**src/rtl/serial_subtractor_pkg.sv**
```systemverilog
// Shared types and constants for the digit-serial subtractor.
// State encoding, default geometry and the cycle-count derivation live here.
package serial_subtractor_pkg;

    localparam int DEF_WIDTH = 32;
    localparam int DEF_DIGIT = 4;

    typedef enum logic [1:0] {
        ST_IDLE = 2'd0,
        ST_RUN  = 2'd1,
        ST_DONE = 2'd2
    } state_e;

    // Number of RUN cycles needed to consume a full operand.
    function automatic int calc_n(input int width, input int digit);
        return width / digit;
    endfunction

endpackage

```
**src/rtl/serial_subtractor_sub_digit.sv**
```systemverilog
// Combinational DIGIT-bit adder slice, reused by the serial subtractor every
// RUN cycle.
module sub_digit #(
    parameter int DIGIT = 4
) (
    input  logic [DIGIT-1:0] a_dig,
    input  logic [DIGIT-1:0] b_inv_dig,
    input  logic             carry_in,
    output logic [DIGIT-1:0] sum,
    output logic             carry_out
);

    always_comb begin
        {carry_out, sum} = {1'b0, a_dig} + {1'b0, b_inv_dig} + {{DIGIT{1'b0}}, carry_in};
    end

endmodule

```
**src/rtl/serial_subtractor.sv**
```systemverilog
// Multi-cycle a - b computed DIGIT bits per clock with a start/busy/done handshake.
// Optional signed-overflow flag is built when SERIAL_SUBTRACTOR_OVERFLOW_EN is defined.
module serial_subtractor
    import serial_subtractor_pkg::*;
#(
    parameter int WIDTH = DEF_WIDTH,
    parameter int DIGIT = DEF_DIGIT
) (
    input  logic             clk,
    input  logic             rst,
    input  logic             start,
    input  logic [WIDTH-1:0] a,
    input  logic [WIDTH-1:0] b,
    output logic             busy,
    output logic             done,
    output logic [WIDTH-1:0] diff,
    output logic             borrow,
    output logic             zero,
    output logic             overflow
);

    localparam int N  = calc_n(WIDTH, DIGIT);
    localparam int CW = (N > 1) ? $clog2(N) : 1;
    localparam logic [CW-1:0] LAST = CW'(N - 1);

    state_e               state_q, state_d;
    logic [WIDTH-1:0]     a_sh_q, a_sh_d;
    logic [WIDTH-1:0]     b_sh_q, b_sh_d;
    logic [WIDTH-DIGIT-1:0] res_sh_q, res_sh_d;
    logic                 carry_q, carry_d;
    logic [CW-1:0]        cnt_q, cnt_d;
    logic [WIDTH-1:0]     diff_q, diff_d;
    logic                 borrow_q, borrow_d;
    logic                 zero_q, zero_d;

    logic [DIGIT-1:0]     dig_sum;
    logic                 dig_carry;
    logic [WIDTH-1:0]     res_full;

`ifdef SERIAL_SUBTRACTOR_OVERFLOW_EN
    // Operand sign bits are kept separately because the shift registers lose them.
    logic a_msb_q, a_msb_d;
    logic b_msb_q, b_msb_d;
    logic overflow_q, overflow_d;
`endif

    sub_digit #(.DIGIT(DIGIT)) u_sub_digit (
        .a_dig     (a_sh_q[DIGIT-1:0]),
        .b_inv_dig (b_sh_q[DIGIT-1:0]),
        .carry_in  (carry_q),
        .sum       (dig_sum),
        .carry_out (dig_carry)
    );

    assign res_full = {dig_sum, res_sh_q};

    always_comb begin
        // NOTE: every combinational output gets a default first so no path infers a latch.
        state_d  = state_q;
        a_sh_d   = a_sh_q;
        b_sh_d   = b_sh_q;
        res_sh_d = res_sh_q;
        carry_d  = carry_q;
        cnt_d    = cnt_q;
        diff_d   = diff_q;
        borrow_d = borrow_q;
        zero_d   = zero_q;
`ifdef SERIAL_SUBTRACTOR_OVERFLOW_EN
        a_msb_d    = a_msb_q;
        b_msb_d    = b_msb_q;
        overflow_d = overflow_q;
`endif

        case (state_q)
            ST_IDLE, ST_DONE: begin
                if (start) begin
                    a_sh_d  = a;
                    b_sh_d  = ~b;
                    carry_d = 1'b1;
                    cnt_d   = '0;
                    state_d = ST_RUN;
`ifdef SERIAL_SUBTRACTOR_OVERFLOW_EN
                    a_msb_d = a[WIDTH-1];
                    b_msb_d = b[WIDTH-1];
`endif
                end else begin
                    state_d = ST_IDLE;
                end
            end
            ST_RUN: begin
                a_sh_d   = a_sh_q >> DIGIT;
                b_sh_d   = b_sh_q >> DIGIT;
                res_sh_d = res_full[WIDTH-1:DIGIT];
                carry_d  = dig_carry;
                cnt_d    = cnt_q + CW'(1);
                if (cnt_q == LAST) begin
                    state_d  = ST_DONE;
                    diff_d   = res_full;
                    borrow_d = ~dig_carry;
                    zero_d   = (res_full == '0);
`ifdef SERIAL_SUBTRACTOR_OVERFLOW_EN
                    overflow_d = (a_msb_q != b_msb_q) & (res_full[WIDTH-1] != a_msb_q);
`endif
                end
            end
            default: state_d = ST_IDLE;
        endcase
    end

    // NOTE: sequential state uses non-blocking assignments only, so every flop
    // samples the pre-edge value of every other flop.
    always_ff @(posedge clk) begin
        if (rst) begin
            state_q  <= ST_IDLE;
            a_sh_q   <= '0;
            b_sh_q   <= '0;
            res_sh_q <= '0;
            carry_q  <= 1'b0;
            cnt_q    <= '0;
            diff_q   <= '0;
            borrow_q <= 1'b0;
            zero_q   <= 1'b0;
`ifdef SERIAL_SUBTRACTOR_OVERFLOW_EN
            a_msb_q    <= 1'b0;
            b_msb_q    <= 1'b0;
            overflow_q <= 1'b0;
`endif
        end else begin
            state_q  <= state_d;
            a_sh_q   <= a_sh_d;
            b_sh_q   <= b_sh_d;
            res_sh_q <= res_sh_d;
            carry_q  <= carry_d;
            cnt_q    <= cnt_d;
            diff_q   <= diff_d;
            borrow_q <= borrow_d;
            zero_q   <= zero_d;
`ifdef SERIAL_SUBTRACTOR_OVERFLOW_EN
            a_msb_q    <= a_msb_d;
            b_msb_q    <= b_msb_d;
            overflow_q <= overflow_d;
`endif
        end
    end

    assign busy   = (state_q == ST_RUN);
    assign done   = (state_q == ST_DONE);
    assign diff   = diff_q;
    assign borrow = borrow_q;
    assign zero   = zero_q;
`ifdef SERIAL_SUBTRACTOR_OVERFLOW_EN
    assign overflow = overflow_q;
`else
    assign overflow = 1'b0;
`endif

endmodule
```
**config.mk**
```make
export PLATFORM = asap7
export DESIGN_NAME = serial_subtractor
export DESIGN_NICKNAME = d
export VERILOG_FILES = /design/src/rtl/serial_subtractor_pkg.sv /design/src/rtl/serial_subtractor_sub_digit.sv /design/src/rtl/serial_subtractor.sv
export SDC_FILE = /design/constraint.sdc
export NUM_CORES = 1
export LEC_CHECK = 0
export BUFFER_PORTS_ARGS = -buffer_cell BUFx2_ASAP7_75t_R
export CAP_MARGIN = 20
export CORE_MARGIN = 1
export CORE_UTILIZATION = 50
export CORNER = TC
export CTS_CLUSTER_SIZE = 30
export DETAILED_ROUTE_END_ITERATION = 6
export PLACE_DENSITY = 0.83
export SLEW_MARGIN = 25
export SYNTH_ARGS = -nofsm -noshare
export SYNTH_HDL_FRONTEND = slang
export SYNTH_SLANG_ARGS = --single-unit
export TNS_END_PERCENT = 50
```
**constraint.sdc**
```tcl
# times in ps, capacitances in fF
create_clock -name clk -period 405 [get_ports clk]
set_input_delay 121.5 -clock clk [delete_from_list [all_inputs] [get_ports clk]]
set_output_delay 121.5 -clock clk [all_outputs]
set_load 10 [all_outputs]
```
==> parameters.txt, run 1 <==
Parameter                              Value

Route
  Wirelength, routed ... 1540 um
  Residual DRC count ... 0
  Routed length on M3 ... 756 um
  DR WL M4 ... 142 um
  Length of routed wiring on M2 ... 558 um
  DRT iter0 DRCs ... 220
  Number of vias after detailed routing ... 5683
  Number of iterations in the first detailed-routing pass ... 4
  Via count normalized by instance count ... 6.97
  Final ANT Viol Nets ... 0
  Routed length per placed instance ... 1.89 um

STA
  Worst relative slew slack ... 0.437
  Final critical-path share of the clock period ... 0.929
  Setup repair after global routing missed its margin ... false
  Upper clock frequency limit ... 2660 MHz
  Max-slew violations ... 0
  Worst slew pin tran ... 180 ps
  Total count of hold-check failures in the final report ... 0
  Time the worst path needs with I/O delays and setup ... 376 ps
  Clock tree skew after final layout ... 5.27 ps
  Setup TNS Final ... 0 ps
  Final setup violation count ... 0

Clocking
  Clock root buffer ... BUFx4
  Number of sinks driven by the clock tree ... 132
  Clock transition at the register clock pins on the worst setup and hold paths after CTS ... 15 ps
  CTS tree ... done
  Number of levels the H-tree was split into ... 4
  Maximum root-to-sink buffer count ... 2
  Cts repair resizes ... 0
  Number of setup buffers added after CTS ... 0
  Inserted Clock Buffers ... 17
  Hold buffer count at CTS ... 0
  Worst skew pair latency ... 84 ps

Pwr
  Standby leakage power ... 92.4 nW
  Total power per unit cell area ... 10800 mW/mm^2
  Largest vdd supply drop ... 3.28 mV

Logic synthesis
  Number of distinct library cell variants in the gate-level netlist after synthesis ... 34
  Cell with the most instances after synthesis ... DFFHQNx1
  Arithmetic-cell share of the synthesized area counting full adders, half adders and majority gates ... 0.0103
  Main combinational cell family by area after synthesis ... compound AO/OA/AOI/OAI gates
  Synthesized area per cell ... 0.136 sq um
  Synthesized-area fraction occupied by and/or/nand/nor cells ... 0.159
  Leading post-synthesis cells by cell area ... DFFHQNx1 (45%), OA211x2 (8.3%), NAND2x1 (6.2%)
  Sequential area share after synthesis ... 0.454
  Leading register cell type out of synthesis ... DFFHQNx1
  Syn Inst Count ... 623
  Synthesized Nets ... 693
  Post-synth top cells ... DFFHQNx1 (132), INVx1 (89), NAND2x1 (60), OA211x2 (60), BUFx2 (37)
  Share of the synthesized netlist area taken by xor and xnor gates ... 0.00379
  YS warnings ... 1
  Post-synthesis register bit count ... 132
  Combined area of all synthesized cells ... 84.7 sq um
  Most area-hungry cell type in the Yosys netlist ... DFFHQNx1
  Synth async-reset ratio ... 0
  Synthesized-area fraction occupied by ao, oa, aoi and oai cells ... 0.271
  Area share of the largest cell type after synthesis ... 0.454

GRT
  GR Layer Usage M2 ... 0.184
  First-pass GRT wire length ... 2510 um
  Remaining global-route overflow ... 0
  Largest net degree at the start of global routing ... 63
  Busiest grt layer ... M2
  Vias in the first global route ... 5350
  M3 Usage GRT ... 0.162
  M4 demand-to-capacity share in global routing ... 0.0329
  Global router's overall resource usage ... 0.0847

Layout
  Inserted Diodes ... 0
  Post-Route Utilization ... 0.604
  Nets ... 778
  Filler cells ... 784
  Synthesis-to-finish area growth ... 17.2%
  Layout cell share with drive strength beyond 1 ... 0.442

Worst setup path
  Setup CP Type ... register to primary output
  Cell type group with the largest total delay on the critical path ... buffers and inverters
  Beginning of the worst register-to-register path ... a_sh_q[0]
  Cell with the largest stage delay on the worst path ... DFFHQNx1
  Reg2Reg Capture Point ... zero
  Chain of cells forming the critical path ... INVx2, NAND2x2, INVx2, BUFx2
  Count of cells along the worst register-to-register path ... 9
  Critical path buffer and inverter count ... 3
  Top cell by count, worst path ... INVx2
  Worst endpoint data arrival time ... 255 ps
  Data required, critical path ... 284 ps
  Highest net fanout along the worst path ... 7
  Setup slack on the worst flop-to-flop path ... 42 ps
  Worst setup SP type ... register
  Worst Setup End Kind ... primary output
  Highest cell delay on the worst timing path ... 75 ps

Floorplanning
  Die boundary width ... 15.0 um
  Top-level I/O count ... 104
  Height of the die ... 15.0 um
  Placement Rows ... 47
  Floorplan die area ... 226 sq um
  CORE AREA ... 164 sq um
  Effective utilization at floorplan ... 0.515

Worst hold path
  Launch instance of the worst min-delay path ... diff[28]
  Hold depth ... 1
  Min-delay worst type ... register to register
  Worst hold path endpoint ... diff[28]

Outcome
  Run status ... finished clean

Run
  Number of violations of the max-capacitance limit ... 0

Placed design
  Detailed placement HPWL ... 1080 um
  Total of buffers placed on input and output ports ... 102
  RePlAce Congestion ... 0.556
==> registers in the layout, indices dropped and copies added (netlist names) <==
register,cells
a_sh_q,32
b_sh_q,32
diff,32
res_sh_q,28
cnt_q,3
state_q,2
borrow,1
carry_q,1
zero,1
==> report_power, final <==
group	internal, mW	switching [mW]
logic	0.0581	0.0597
clock network	0.350	0.171
registers	0.416	0.0193
total	0.824	0.250
==> layer usage <==
metal | vias to the layer above | share of wire
M1 | 2280 | -
M2 | 3000 | 0.36
M3 | 321 | 0.49
M4 | 82 | 0.092
M5 | 0 | 0.053
M6 | 0 | 0
M7 | - | 0
==> metrics by stage <==
step / hold slack, ps / cells / total power [mW] / area [sq um] / setup slack (ps)
3_5_place_dp: 54.4 / 783 / 0.565 / 92.1 / 44.5
5_1_grt: 56.4 / 815 / 1.10 / 99.3 / 15.0
4_1_cts: 54.5 / 815 / 1.08 / 99.3 / 26.2
2_1_floorplan: 51.4 / 623 / 0.545 / 84.7 / 60.2
3_3_place_gp: 53.8 / 783 / 0.563 / 92.1 / 55.2
6_report: 54.1 / 815 / 1.07 / 99.3 / 28.9
==> layout by cell type, fill, tap and decap left out, types with 7 or more instances in the layout <==
cell type,instances
AND2x2,11
AO32x1,29
AOI21x1,30
BUFx10,18
BUFx2,102
BUFx3,8
BUFx6f,7
DFFHQNx1,132
INVx1,88
NAND2x1,60
NOR2x1,32
OA211x2,60
OA21x2,34
OA22x2,27
OAI22x1,9
OR2x2,27
==> final cells by class <==
cell class	instances	area, sq um	area share
Sequential cell	132	38.5	0.387
Multi-Input combinational cell	348	37.6	0.379
Timing Repair Buffer	117	9.16	0.0922
Clock buffer	25	6.40	0.0644
Inverter	91	4.02	0.0405
Tap cell	94	2.74	0.0276
Clock inverter	7	0.875	0.00881
Tie cell	1	0.0437	0.000440
==> how the worst max path moves through the flow <==
stage	endpoint	slack, ps	start	cells after the start
CTS	busy	26	state_q[0]	4
detailed placement	zero	44	b_sh_q[0]	9
floorplan	zero	60	a_sh_q[0]	9
global route	busy	15	state_q[0]	4
finish	busy	29	state_q[0]	4
global placement	zero	55	a_sh_q[0]	9
==> cell families after synthesis <==
| logic type | count (synthesis) |
|---|---|
| xor+xnor | 2 |
| simple gates | 148 |
| buf+inv | 142 |
| other cells | 1 |
| compound gates | 193 |
| fa+ha+maj | 5 |
| flops | 132 |
Note: power is estimated with default switching activity, not from simulation.
==> run 2: changes to the inputs <==
PLACE_DENSITY = 0.85   (was 0.83)
==> run 2 against run 1 <==
Compared with the run above: die area did not move; routed wire length decreased by 2.4%; via count decreased by 1.3%; maximum frequency down 3.6%; cell count unchanged; final area fell by 0.81%; sequential cell count is the same; critical path depth fell by 1; worst hold slack lost 0.34 ps; largest cell class unchanged.
==> parameters.txt, run 2 (synthesized netlist as in run 1, its figures left out) <==
Parameter                              Value

Floorplanning
  CORE AREA ... 164 sq um
  Top-level I/O count ... 104
  Floorplan die area ... 226 sq um
  Height of the die ... 15.0 um
  Die boundary width ... 15.0 um
  Placement Rows ... 47
  Effective utilization at floorplan ... 0.515

Route
  Wirelength, routed ... 1500 um
  Number of vias after detailed routing ... 5610
  Residual DRC count ... 0
  Number of iterations in the first detailed-routing pass ... 4
  Via count normalized by instance count ... 6.88
  Final ANT Viol Nets ... 0
  Routed length per placed instance ... 1.84 um
  DRT iter0 DRCs ... 186

Placed design
  Placed instance area ... 91.9 sq um
  Total of buffers placed on input and output ports ... 102
  Detailed placement HPWL ... 1070 um
  RePlAce Congestion ... 0.562

Worst hold path
  Min-delay worst type ... register to register
  Launch instance of the worst min-delay path ... diff[28]

Pwr
  P_sw ... 0.249 mW
  Internal power summed over all cells ... 0.762 mW
  Combinational share of power ... 0.116
  Clk pwr share ... 0.453
  Standby leakage power ... 90.6 nW
  Sequential power share ... 0.431
  Switching share of power ... 0.246
  Total power per unit cell area ... 10300 mW/mm^2
  Largest vdd supply drop ... 3.69 mV

Clocking
  Clock root buffer ... BUFx4
  Worst skew pair latency ... 83 ps
  Number of levels the H-tree was split into ... 4
  Number of sinks driven by the clock tree ... 132
  Inserted Clock Buffers ... 17
  CTS tree ... done
  Maximum root-to-sink buffer count ... 2
  Clock transition at the register clock pins on the worst setup and hold paths after CTS ... 16 ps
  Hold buffer count at CTS ... 0

GRT
  Vias in the first global route ... 5444
  Largest net degree at the start of global routing ... 63
  First-pass GRT wire length ... 2490 um
  Global router's overall resource usage ... 0.0836
  Remaining global-route overflow ... 0

Worst setup path
  Worst endpoint data arrival time ... 269 ps
  Highest net fanout along the worst path ... 13
  Worst Setup End Kind ... primary output
  Data required, critical path ... 284 ps
  Setup CP Type ... register to primary output
  Beginning of the worst register-to-register path ... a_sh_q[0]
  Worst setup SP type ... register
  Origin of the worst setup path ... state_q[1]

Layout
  Commonest cells after routing, fill and taps aside ... DFFHQNx1 (131), BUFx2 (102), INVx1 (88)
  Final std cell area, no fill ... 98.5 sq um
  Layout cell share with drive strength beyond 1 ... 0.444
  Synthesis-to-finish area growth ... 16.3%
  Inserted Diodes ... 0
  Most frequent standard cell in the layout excluding fill and tap cells ... DFFHQNx1
  Nets ... 778

STA
  Clock tree skew after final layout ... 4.85 ps
  Worst relative slew slack ... 0.452
  Max-slew violations ... 0
  Final critical-path share of the clock period ... 0.964
  Time the worst path needs with I/O delays and setup ... 390 ps
  Worst slew pin tran ... 175 ps
  Setup TNS Final ... 0 ps
  Worst hold-check slack ... 53.8 ps
  Total count of hold-check failures in the final report ... 0
  Upper clock frequency limit ... 2560 MHz
  Setup repair after global routing missed its margin ... false
  Final setup violation count ... 0

Run
  Number of violations of the max-capacitance limit ... 0

Outcome
  Run status ... finished clean
## run 2: cell types whose count changed in the layout (fill, tap and decap cells not counted), sizes merged
cell	delta
BUF	-1
CKINVDC	+1
## run 2: final cells by class
| cell class | instances | area (sq um) |
|---|---|---|
| clock buffer | 24 | 5.32 |
| timing repair buffer | 117 | 9.04 |
| tie | 1 | 0.0437 |
| fill | 802 | 65.9 |
| clock inverter | 8 | 1.25 |
| multi-input combinational | 348 | 37.6 |
| tap | 94 | 2.74 |
| sequential | 132 | 38.5 |
| inverter | 91 | 4.02 |
## run 2: power groups by stage
stage / logic [mW] / registers, mW / clock network [mW]
after global routing: 0.122 / 0.437 / 0.475
after CTS: 0.117 / 0.436 / 0.461
after floorplan: 0.100 / 0.445 / 0
after detailed placement: 0.116 / 0.448 / 0
after global placement: 0.115 / 0.447 / 0
final: 0.117 / 0.436 / 0.458
## run 2: worst paths after layout
kind,endpoint,slack (ps),cells past startpoint
setup / recovery,done,15,3
hold / removal,diff[28],54,1
setup reg to reg,zero,45,9
hold reg to reg,diff[28],54,1
## run 2: through the flow
stage	instances	utilization	worst slack, ps	power [mW]
after floorplan	623	-	60.2	0.545
after global placement	783	0.559	54.9	0.562
after detailed placement	783	0.559	42.9	0.564
after CTS	815	0.599	14.1	1.01
after global routing	815	0.599	5.76	1.03
final	815	0.599	14.6	1.01
## run 2: critical path, stage by stage (launching register included)
cell	delay (ps)
DFFHQNx2	86
INVx1	33
AND2x2	26
BUFx2	37
## run 2: routing by layer
layer / vias up / GRT usage / wire length, um
M1: 2280 / - / -
M3: 340 / 0.164 / 725
M5: 0 / 0.0324 / 74
M7: - / 0 / 0
M2: 2912 / 0.181 / 555
M6: 0 / 0 / 0
M4: 78 / 0.0327 / 146
## run 2: what timing repair did
item	CTS	global route
setup endpoints to repair	1	0
setup buffers	0	0
resized for setup	1	0
